File: src/rtl/mem_access_unit_pkg.sv
// Shared definitions for the data-memory access unit:
// op codes, FSM states and small decode helpers.
package mem_access_defs;

  typedef enum logic [2:0] {
    OP_LW  = 3'd0,
    OP_LH  = 3'd1,
    OP_LHU = 3'd2,
    OP_LB  = 3'd3,
    OP_LBU = 3'd4,
    OP_SW  = 3'd5,
    OP_SH  = 3'd6,
    OP_SB  = 3'd7
  } op_e;

  typedef enum logic [1:0] {
    IDLE = 2'd0,
    RD   = 2'd1,
    WR   = 2'd2,
    RESP = 2'd3
  } state_e;

  function automatic logic is_store(input op_e op);
    return (op == OP_SW) || (op == OP_SH) || (op == OP_SB);
  endfunction

  // Access size in bytes: 1, 2 or 4.
  function automatic logic [2:0] access_size(input op_e op);
    logic [2:0] sz;
    unique case (op)
      OP_LW, OP_SW:         sz = 3'd4;
      OP_LH, OP_LHU, OP_SH: sz = 3'd2;
      default:              sz = 3'd1;
    endcase
    return sz;
  endfunction

  function automatic logic misaligned(input op_e op,
                                      input logic [1:0] off);
    logic bad;
    unique case (access_size(op))
      3'd4:    bad = (off != 2'b00);
      3'd2:    bad = off[0];
      default: bad = 1'b0;
    endcase
    return bad;
  endfunction

endpackage

File: src/rtl/mem_access_unit_byte_lane.sv
// Big-endian lane logic: extracts and extends load data,
// and merges sub-word store data into the old word.
module byte_lane_unit
  import mem_access_defs::*;
(
  input  logic [31:0] word,
  input  logic [1:0]  offset,
  input  op_e         op,
  input  logic [31:0] data,
  output logic [31:0] load_data,
  output logic [31:0] merged
);

  logic [7:0]  b;
  logic [15:0] h;

  // Select the addressed byte and halfword lane.
  always_comb begin
    b = word[7:0];
    unique case (offset)
      2'd0:    b = word[31:24];
      2'd1:    b = word[23:16];
      2'd2:    b = word[15:8];
      default: b = word[7:0];
    endcase
    h = offset[1] ? word[15:0] : word[31:16];
  end

  // Sign/zero extension of the selected lane for loads.
  always_comb begin
    load_data = word;
    unique case (op)
      OP_LB:   load_data = {{24{b[7]}}, b};
      OP_LBU:  load_data = {24'd0, b};
      OP_LH:   load_data = {{16{h[15]}}, h};
      OP_LHU:  load_data = {16'd0, h};
      default: load_data = word;
    endcase
  end

  // Replace only the addressed lane for sub-word stores.
  always_comb begin
    merged = word;
    if (op == OP_SB) begin
      unique case (offset)
        2'd0:    merged[31:24] = data[7:0];
        2'd1:    merged[23:16] = data[7:0];
        2'd2:    merged[15:8]  = data[7:0];
        default: merged[7:0]   = data[7:0];
      endcase
    end else if (op == OP_SH) begin
      if (offset[1]) merged[15:0]  = data[15:0];
      else           merged[31:16] = data[15:0];
    end
  end

endmodule

File: src/rtl/mem_access_unit.sv
// Data-memory initiator: word-only accesses, sub-word
// stores via read-modify-write, error flagging.
module mem_access_unit
  import mem_access_defs::*;
#(
  parameter int MEM_BYTES = 12288
) (
  input  logic        clk,
  input  logic        rst,
  input  logic        req_valid,
  output logic        req_ready,
  input  logic [2:0]  req_op,
  input  logic [31:0] req_addr,
  input  logic [31:0] req_wdata,
  input  logic [31:0] req_pc,
  output logic        resp_valid,
  input  logic        resp_ready,
  output logic [31:0] resp_rdata,
  output logic        resp_err,
  output logic [31:0] mem_addr,
  output logic [31:0] mem_wdata,
  output logic        mem_we,
  output logic [31:0] mem_pc,
  input  logic [31:0] mem_rdata
);

  state_e      state;
  op_e         op_q;
  logic [1:0]  off_q;
  logic [31:0] wdata_q;
  op_e         op_in;
  logic [32:0] end_addr;
  logic        req_err;
  logic [31:0] load_data;
  logic [31:0] merged;

  assign op_in = op_e'(req_op);
  // Last byte touched must stay inside the memory.
  assign end_addr = {1'b0, req_addr}
                  + {30'd0, access_size(op_in)};
  assign req_err = misaligned(op_in, req_addr[1:0])
                 || (end_addr > 33'(MEM_BYTES));
  assign req_ready = (state == IDLE);

  byte_lane_unit u_lane (
    .word      (mem_rdata),
    .offset    (off_q),
    .op        (op_q),
    .data      (wdata_q),
    .load_data (load_data),
    .merged    (merged)
  );

  // Access sequencer with registered memory and response outputs.
  always_ff @(posedge clk) begin
    if (rst) begin
      state      <= IDLE;
      op_q       <= OP_LW;
      off_q      <= 2'd0;
      wdata_q    <= 32'd0;
      resp_valid <= 1'b0;
      resp_err   <= 1'b0;
      resp_rdata <= 32'd0;
      mem_we     <= 1'b0;
      mem_addr   <= 32'd0;
      mem_wdata  <= 32'd0;
      mem_pc     <= 32'd0;
    end else begin
      unique case (state)
        IDLE: begin
          if (req_valid) begin
            op_q       <= op_in;
            off_q      <= req_addr[1:0];
            wdata_q    <= req_wdata;
            mem_pc     <= req_pc;
            resp_rdata <= 32'd0;
            resp_err   <= req_err;
            if (req_err) begin
              state      <= RESP;
              resp_valid <= 1'b1;
            end else begin
              mem_addr <= {req_addr[31:2], 2'b00};
              if (op_in == OP_SW) begin
                state     <= WR;
                mem_we    <= 1'b1;
                mem_wdata <= req_wdata;
              end else begin
                state <= RD;
              end
            end
          end
        end
        RD: begin
          if (is_store(op_q)) begin
            state     <= WR;
            mem_we    <= 1'b1;
            mem_wdata <= merged;
          end else begin
            state      <= RESP;
            resp_valid <= 1'b1;
            resp_rdata <= load_data;
          end
        end
        WR: begin
          mem_we     <= 1'b0;
          state      <= RESP;
          resp_valid <= 1'b1;
        end
        RESP: begin
          if (resp_ready) begin
            resp_valid <= 1'b0;
            state      <= IDLE;
          end
        end
        default: state <= IDLE;
      endcase
    end
  end

endmodule

File: config.mk
export PLATFORM = ihp-sg13g2
export DESIGN_NAME = mem_access_unit
export DESIGN_NICKNAME = d
export VERILOG_FILES = /design/src/rtl/mem_access_unit_pkg.sv /design/src/rtl/mem_access_unit_byte_lane.sv /design/src/rtl/mem_access_unit.sv
export SDC_FILE = /design/constraint.sdc
export NUM_CORES = 1
export LEC_CHECK = 0
export BUFFER_PORTS_ARGS = -buffer_cell sg13g2_buf_2
export CAP_MARGIN = 0
export CORE_MARGIN = 18
export CORE_UTILIZATION = 30
export DETAILED_ROUTE_END_ITERATION = 10
export PLACE_DENSITY = 0.49
export SLEW_MARGIN = 0
export SYNTH_ARGS = -nofsm -noshare
export SYNTH_HDL_FRONTEND = slang
export SYNTH_SLANG_ARGS = --single-unit
File: constraint.sdc
create_clock -name clk -period 1.5 [get_ports clk]
set_input_delay 0.225 -clock clk [delete_from_list [all_inputs] [get_ports clk]]
set_output_delay 0.225 -clock clk [all_outputs]
set_load 0.01 [all_outputs]
* After elaboration in Yosys (flattened, before gate mapping)
Cells that the tools add are included.
Word-level totals: register bits after elaboration 152, input port bits 135
Cells by class: add/sub/neg operators 1, $lt $le $gt $ge 1, equal/unequal tests 25, muxes and demuxes 37, bitwise operators 1, reductions and logical operators 19
Operator list (number):
- 2-to-1 mux 32 bit | 8
- case mux 32 bit (2 select lines) | 2
- case mux 32 bit (4 select lines) | 1
- 2-to-1 mux 16 bit | 3
- adder 32 x 3 -> 33 bit | 1
- greater-than comparator 33 x 14 -> 1 bit (second input constant) | 1
- 2-to-1 mux 8 bit | 4
- case mux 8 bit (3 select lines) | 1
- equality test 3 bit (second input constant) | 7
- equality test 3 x 2 -> 1 bit (second input constant) | 4
- != test 2 bit (second input constant) | 5
- AND reduction 5 bit | 2
- 2-to-1 mux 1 bit | 9
- 2-to-1 mux 2 bit | 4
- case mux 2 bit (4 select lines) | 1
- equality test 2 bit (second input constant) | 3
- equality test 3 x 1 -> 1 bit (second input constant) | 2
- case mux 3 bit (2 select lines) | 1
- AND reduction 3 bit | 2
- OR reduction 3 bit | 2
- equality test 2 x 1 -> 1 bit (second input constant) | 2
- logical NOT 2 bit | 2
- != test 2 x 1 -> 1 bit (second input constant) | 2
- case mux 1 bit (4 select lines) | 1
- 10 further kinds | 14

* Depth between registers and ports, before layout
Gate-level depths: netlist of the first run.
word-level depth 9, mapped depth 10, mapped depth without buffers 7

* Cells and area by module
From an unflattened synthesis of the first run, not the netlist that was laid out.
Second synthesis, totals: cells, all modules 1166, area total of the unflattened synthesis 17548.2 µm²
Modules (own cells, without submodules):
- mem_access_unit | times used 1, cells each 895, area an instance 14832.6 µm²
- byte_lane_unit | times used 1, cells each 271, area an instance 2715.6 µm²

* Worst setup path before layout of the first run
OpenSTA, ideal clock, no wires.
kind input -> register, start point input req_op[2], end point register mem_addr[3], setup time 0.122 ns, arrival time 1.379 ns, required time 1.378 ns, path slack -0.001 ns, stages on the path 9, cells stage by stage buf_8 -> nor2b_1 -> o21ai_1 -> and4_1 -> o21ai_1 -> or4_1 -> a21oi_2 -> buf_8 -> mux2_1
Between the ends: cells in the longest elaborated chain, start to end 8
Ends and longest elaborated chain:
- start, declared | RTL line mem_access_unit.sv:12 | input logic [2:0] req_op,
- equality test 3 x 1 -> 1 bit (tied with other cells) | RTL line mem_access_unit_pkg.sv:30 | unique case (op)
- OR reduction 3 bit / OR reduction 2 bit (equally long branches) | RTL line mem_access_unit_pkg.sv:30
- case mux 3 bit (2 select lines) * | RTL line mem_access_unit_pkg.sv:30
- adder 32 x 3 -> 33 bit (tied with other cells) | RTL line mem_access_unit.sv:40 | + {30'd0, access_size(op_in)};
- greater-than comparator 33 x 14 -> 1 bit / case mux 1 bit (2 select lines) (equally long branches) | RTL line mem_access_unit.sv:42, mem_access_unit_pkg.sv:41
- logical OR 1 bit * | RTL line mem_access_unit.sv:42 | || (end_addr > 33'(MEM_BYTES));
- NOT 1 bit (no line) *
- AND reduction 3 bit (no line) *
- end signal, assigned | RTL line mem_access_unit.sv:82 | mem_addr <= {req_addr[31:2], 2'b00};
- end, declared | RTL line mem_access_unit.sv:20 | output logic [31:0] mem_addr,
Every way passes the cells marked *; elsewhere a longest branch is shown, timed or not. A chain may end at the register's enable or synchronous reset.

* Final worst setup path of the first run
start point register off_q[1], end point register mem_wdata[14]
Between the ends: cells in the longest elaborated chain, start to end 5
Ends and longest elaborated chain:
- start, declared | RTL line mem_access_unit.sv:29 | logic [1:0] off_q;
- start signal, assigned | RTL line mem_access_unit.sv:73 | off_q <= req_addr[1:0];
- equality test 2 bit / 2-to-1 mux 16 bit (equally long branches) | RTL line mem_access_unit_byte_lane.sv:45, mem_access_unit_byte_lane.sv:52
- 2-to-1 mux 8 bit / 2-to-1 mux 32 bit (equally long branches) | RTL line mem_access_unit_byte_lane.sv:45, mem_access_unit_byte_lane.sv:51
- 2-to-1 mux 32 bit * | RTL line mem_access_unit_byte_lane.sv:44 | if (op == OP_SB) begin
- 2-to-1 mux 32 bit * | RTL line mem_access_unit.sv:94 | if (is_store(op_q)) begin
- case mux 32 bit (2 select lines) * | RTL line mem_access_unit.sv:69 | unique case (state)
- end signal, assigned | RTL line mem_access_unit.sv:86 | mem_wdata <= req_wdata;
- end signal, assigned | RTL line mem_access_unit.sv:97 | mem_wdata <= merged;
- end, declared | RTL line mem_access_unit.sv:21 | output logic [31:0] mem_wdata,
Every way passes the cells marked *; elsewhere a longest branch is shown, timed or not. The select of a mux whose other input is x is not followed.

==> results.sh, run 1 <==
export IMPL_ys_ff_latch=152
export IMPL_relSlewSlack_pct=86.1
export IMPL_setup_slack_ns=0.104
export IMPL_synthDistinctLibCells=35
export IMPL_yosysWarnings=1
export IMPL_period_needed_ns=1.40
export IMPL_grt_antenna_before_repair=0
export IMPL_first_pass_iters=5
export IMPL_stdcell_area_um2=21400
export IMPL_yosysTopAreaCell="dfrbpq_1"
export IMPL_cts_clk_slew_worst_paths_ns=0.03
export IMPL_required_ns=1.75
export IMPL_drive_above_1_share_pct=23.0
export IMPL_cts_buffers=49
export IMPL_postSynthCellCount=953
export IMPL_metal2Wirelength_um=21800
export IMPL_numPortBuffers=264
export IMPL_finalSetupViolCount=0
export IMPL_yosysSeqAreaShare_pct=48.6
export IMPL_ir_drop_uv=11500
export IMPL_core_area_um2=50300
export IMPL_violations="fanout limit"
export IMPL_cp_top_family="simple AND/OR/NAND/NOR gates"
export IMPL_wl_metal4_um=870
export IMPL_nets=1652
export IMPL_cts_tree="built"
export IMPL_maxCapViolCount=0
export IMPL_num_io_pins=267
export IMPL_grt_max_degree=17
export IMPL_hold_class="in -> reg"
export IMPL_period_share_pct=93.1
export IMPL_grt_remaining_overflow=0
export IMPL_rows=59
export IMPL_grt_pass1_wl_um=64700
export IMPL_htree_levels=5
export IMPL_rrSetupSlack_ns=0.10
export IMPL_synthTopCellsByCount="dfrbpq_1 (152), nand2_1 (131), a21oi_1 (112), nor2_1 (85), buf_1 (73)"
export IMPL_critPathSlowestCell="dfrbpq_1"
export IMPL_worstPathArrival_ns=1.64
export IMPL_status="complete, but fails checks"
export IMPL_tightest_slew_ns=0.348
export IMPL_synth_top_area_share_pct=48.6
export IMPL_ant_nets=0
export IMPL_nWellTaps=0
export IMPL_slew_viol_final=0
export IMPL_synth_ff_type="dfrbpq_1"
export IMPL_syn_cell_area_um2=15300
export IMPL_die_h_um=262
export IMPL_crit_type="reg -> reg"
export IMPL_pre_cts_ws_ns=-0.191
export IMPL_place_area_um2=19400
export IMPL_cts_root_buf="buf_8"
export IMPL_vias=8177
export IMPL_drt_iter0_drc=387
export IMPL_route_metal3_wl_um=21200
export IMPL_n_antenna_cell=0
export IMPL_synth_most_common_cell="dfrbpq_1"
export IMPL_grt_pass1_vias=9041
export IMPL_place_congestion=0.575
export IMPL_cts_sink_count=152
export IMPL_seq_area_um2=7450
export IMPL_rsz0062_at_grt="false"
export IMPL_hold_violations=0
export IMPL_cts_max_path_buffers=3
export IMPL_dp_hpwl_um=35700
export IMPL_multi_input_area_um2=6900
export IMPL_hold_slack_ns=0.0346
export IMPL_powerDensity_nw_per_um2=538
export IMPL_crit_path_cell_trace="nand3_1, a21oi_1, buf_2, nor2_1, nor4_1, a21oi_1, nor2_1, mux2_1"
export IMPL_leakage_uw=1.91
export IMPL_initial_core_util_pct=30.5
export IMPL_drv_fanout=1
export IMPL_die_area_um2=68600
export IMPL_synth_area_leaders="dfrbpq_1 (49%), mux2_1 (7.1%), a21oi_1 (6.6%), nand2_1 (6.2%), nor2b_1 (4.1%)"
export IMPL_max_stage_delay_ns=0.28
export IMPL_fmax_ghz=0.716
export IMPL_area_growth_pct=39.9
export IMPL_fin_worst_skew_ns=0.0213
export IMPL_drt_wl_total_um=43800
export IMPL_groute_usage_overall_pct=8.29
export IMPL_drcViolationCount=0
export IMPL_crit_fanout=8
export IMPL_avgSynthCellArea_um2=16.1
export IMPL_die_x_um=262
export IMPL_crit_path_end_kind="flip-flop"
export IMPL_crit_path_start_kind="flip-flop"
export IMPL_final_cell_count_no_fill=1523
export IMPL_dp_cells=1433
export IMPL_routedWlPerCell_um=28.8
export IMPL_nFillCells=3197
export IMPL_clk_latency_ns=0.38
export IMPL_vias_per_cell=5.37
export IMPL_top_layer_used="Metal4"
export IMPL_worst_path_buf_inv=1
worst paths after layout:
check	end	depth (start not counted)	from
min	wdata_q[1]	3	req_wdata[1]
min reg2reg	mem_addr[14]	2	mem_addr[14]
max	mem_wdata[14]	8	off_q[1]
max reg2reg	mem_wdata[14]	8	off_q[1]
repair_timing:
action	CTS	global route
endpoints found under the hold margin	24	8
setup endpoints to repair	0	9
setup buffers	0	1
hold buffers	24	8
gates resized for setup	0	1
stage by stage:
| stage | total power (uW) | TNS (ns) | utilization (%) |
|---|---|---|---|
| after detailed placement | 6850 | -7.84 | 38.5 |
| final | 11500 | 0 | 42.6 |
| after CTS | 11600 | 0 | 42.3 |
| after global placement | 6840 | -6.71 | 38.5 |
| after floorplan | 6340 | 0 | - |
| after global routing | 12000 | 0 | 42.6 |
layout make-up:
type                            count  area share [%]
Clock buffer                       49            7.02
Multi-Input combinational cell    679            32.2
Tie cell                          154            5.22
Timing Repair Buffer              453            19.9
Inverter                           28           0.720
Sequential cell                   152            34.7
Clock inverter                      8           0.203
state kept, by name, summed over array words and instances, names as in the netlist, 2 cells and up:
name and count:
mem_addr 30, mem_pc 32, mem_wdata 32, off_q 2
op_q 3, resp_rdata 32, state 2, wdata_q 16
where the power goes:
part	internal, uW	switching, uW	total (uW)
sequential	5680	69.2	5750
clock	3180	1510	4690
combinational	477	618	1100
layer usage:
layer,global-route usage (%),vias to the layer above
Metal1,-,4387
Metal3,14.6,108
Metal5,0,-
Metal4,0.164,0
Metal2,18.8,3682
placed cells by master, fill, tap and decap left out, drive strengths merged, types with 2 or more instances in the layout:
cell,count
nand3,23
nor2b,69
nor3,58
nor2,86
tiehi,152
o21ai,24
dlygate4sd3,32
tielo,2
inv,36
a22oi,18
mux4,8
and3,2
a21oi,113
nand2,131
nor4,13
a221oi,28
mux2,60
dfrbpq,152
nand4,4
and2,6
buf,470
or3,2
nand3b,2
and4,3
xnor2,3
a21o,15
nand2b,8
logic make-up (layout without fill, tap and decap cells):
logic type / Yosys count / after routing / synth area share [%]
buf+inv: 120 / 538 / 6.25
compound gates: 198 / 198 / 13.3
other cells: 2 / 154 / 0.0947
flops: 152 / 152 / 48.6
simple gates: 409 / 409 / 22.3
xor+xnor: 4 / 4 / 0.379
mux: 68 / 68 / 9.10
tightest hold or removal path, stage by stage:
cell	delay, ns
buf_2	0.07
nand2_1	0.03
a21oi_1	0.05
Power figures use the tool's default switching activity.
==> run 2, diff against run 1 <==
CTS_BUF_LIST = sg13g2_buf_8   (was not set)
==> run 2 against run 1 <==
  * The flow still finishes with violations (fanout limit)
  * First-iteration DRC count fell by 0.26%
  * Die area unchanged
  * Sequential share of layout area rose by 1.5 points
  * Via count shrank 1.3%
  * Fmax rose by 0.62%
  * Largest cell class unchanged
==> results.sh, run 2 (synthesis results as in run 1) <==
export IMPL_status="complete, but fails checks"
export IMPL_violations="fanout limit"
export IMPL_cts_buffers=49
export IMPL_top_regs="mem_pc (32), mem_wdata (32), resp_rdata (32)"
export IMPL_cts_sink_count=152
export IMPL_numPortBuffers=264
export IMPL_rrSetupSlack_ns=0.11
export IMPL_htree_levels=5
export IMPL_die_area_um2=68600
export IMPL_crit_fanout=8
export IMPL_hold_violations=0
export IMPL_mostFrequentLayoutCells="buf_2 (285), tiehi (152), dfrbpq_1 (151), nand2_1 (131), buf_1 (124)"
export IMPL_slew_viol_final=0
export IMPL_grtUsagemetal2_pct=18.7
export IMPL_groute_usage_overall_pct=8.25
export IMPL_place_congestion=0.575
export IMPL_n_antenna_cell=0
export IMPL_reg2regPathDepth=8
export IMPL_nets=1620
export IMPL_worstPathArrival_ns=1.57
export IMPL_busiest_layer="Metal2"
export IMPL_final_cell_count_no_fill=1491
export IMPL_finish_utilization_pct=40.9
export IMPL_ant_nets=0
export IMPL_drt_wl_total_um=43500
export IMPL_grt_pass1_wl_um=64300
export IMPL_timing_rr_start="off_q[1]"
export IMPL_first_pass_iters=5
export IMPL_rr_endpoint="mem_wdata[14]"
export IMPL_cts_max_path_buffers=3
export IMPL_maxCapViolCount=0
export IMPL_tightest_slew_ns=0.361
export IMPL_vias_per_cell=5.41
export IMPL_nWellTaps=0
export IMPL_crit_path_end_kind="flip-flop"
export IMPL_grt_max_degree=17
export IMPL_leakage_uw=1.94
export IMPL_startpoint="off_q[1]"
export IMPL_ir_drop_uv=17500
export IMPL_clk_latency_ns=0.31
export IMPL_cts_root_buf="buf_8"
export IMPL_rows=59
export IMPL_dp_hpwl_um=35700
export IMPL_hold_buffers=0
export IMPL_period_share_pct=92.5
export IMPL_die_x_um=262
export IMPL_initial_core_util_pct=30.5
export IMPL_use_metal4_pct=0.0692
export IMPL_final_common_cell="buf_2"
export IMPL_nFillCells=3275
export IMPL_num_io_pins=267
export IMPL_grt_remaining_overflow=0
export IMPL_period_needed_ns=1.39
export IMPL_drcViolationCount=0
export IMPL_cts_clk_slew_worst_paths_ns=0.03
export IMPL_powerDensity_nw_per_um2=515
export IMPL_dp_cells=1433
export IMPL_rsz0062_at_grt="false"
export IMPL_routedWlPerCell_um=29.2
export IMPL_hold_class="in -> reg"
export IMPL_drv_fanout=1
export IMPL_fmax_ghz=0.721
export IMPL_cts_tree="built"
export IMPL_drive_above_1_share_pct=23.6
export IMPL_cp_endpoint="mem_wdata[14]"
export IMPL_area_growth_pct=34.2
export IMPL_finalSetupViolCount=0
export IMPL_seq_area_um2=7450
export IMPL_vias=8073
export IMPL_grt_util_metal3_pct=14.6
export IMPL_die_h_um=262
export IMPL_grt_antenna_before_repair=0
export IMPL_multi_input_area_um2=6900
export IMPL_required_ns=1.68
export IMPL_core_area_um2=50300
export IMPL_grt_pass1_vias=8952
export IMPL_drt_iter0_drc=386
export IMPL_crit_path_start_kind="flip-flop"
export IMPL_fin_worst_skew_ns=0.0106
export IMPL_relSlewSlack_pct=85.6
export IMPL_crit_type="reg -> reg"
## run 2: worst min path at each step
stage | from | end | slack, ns | depth (start not counted)
2_1_floorplan | mem_addr[16] | mem_addr[16] | 0.28 | 2
3_3_place_gp | mem_addr[29] | mem_addr[29] | 0.26 | 2
3_5_place_dp | mem_addr[17] | mem_addr[17] | 0.26 | 2
4_1_cts | req_pc[27] | mem_pc[27] | 0.06 | 3
5_1_grt | req_pc[0] | mem_pc[0] | 0.05 | 3
6_report | req_pc[27] | mem_pc[27] | 0.09 | 3
## run 2: power by group
| group | total, uW | switching, uW | internal (uW) |
|---|---|---|---|
| clock network | 3790 | 1380 | 2410 |
| registers | 5750 | 69.4 | 5680 |
| logic | 1040 | 610 | 433 |
## run 2: critical path: stages, from the launching register on
cell and delay (ns):
dfrbpq_1 0.28, nand3_1 0.17, a21oi_1 0.10, buf_2 0.14
nor2_1 0.06, nor4_1 0.22, a21oi_1 0.12, nor2_1 0.07
mux2_1 0.10
## run 2: layout make-up
| cell class | count | share of cell area (%) |
|---|---|---|
| Clock inverter | 8 | 0.212 |
| Timing Repair Buffer | 421 | 18.2 |
| Sequential cell | 152 | 36.2 |
| Clock buffer | 49 | 5.62 |
| Inverter | 28 | 0.750 |
| Multi-Input combinational cell | 679 | 33.6 |
| Tie cell | 154 | 5.44 |
## run 2: what timing repair did
| action | 4_1_cts | 5_1_grt |
|---|---|---|
| setup endpoints to repair | 0 | 5 |
| resized for setup | 0 | 2 |
| setup buffers | 0 | 1 |
## run 2: per-layer routing
| layer | vias to the layer above | part of all wire (%) | wire (um) |
|---|---|---|---|
| Metal1 | 4323 | - | - |
| Metal3 | 104 | 49 | 21200 |
| Metal4 | 0 | 1.5 | 669 |
| Metal5 | - | 0 | 0 |
| Metal2 | 3646 | 50 | 21600 |
## run 2: per-stage QoR
step	setup slack (ns)	total power (uW)	instance area, um2	hold slack, ns	TNS (ns)
2_1_floorplan	0.00900	6340	16400	0.278	0
3_3_place_gp	-0.163	6840	19400	0.262	-6.71
3_5_place_dp	-0.191	6850	19400	0.263	-7.84
4_1_cts	0.105	10700	20600	0.0574	0
5_1_grt	0.00880	11000	20600	0.0529	0
6_report	0.113	10600	20600	0.0893	0
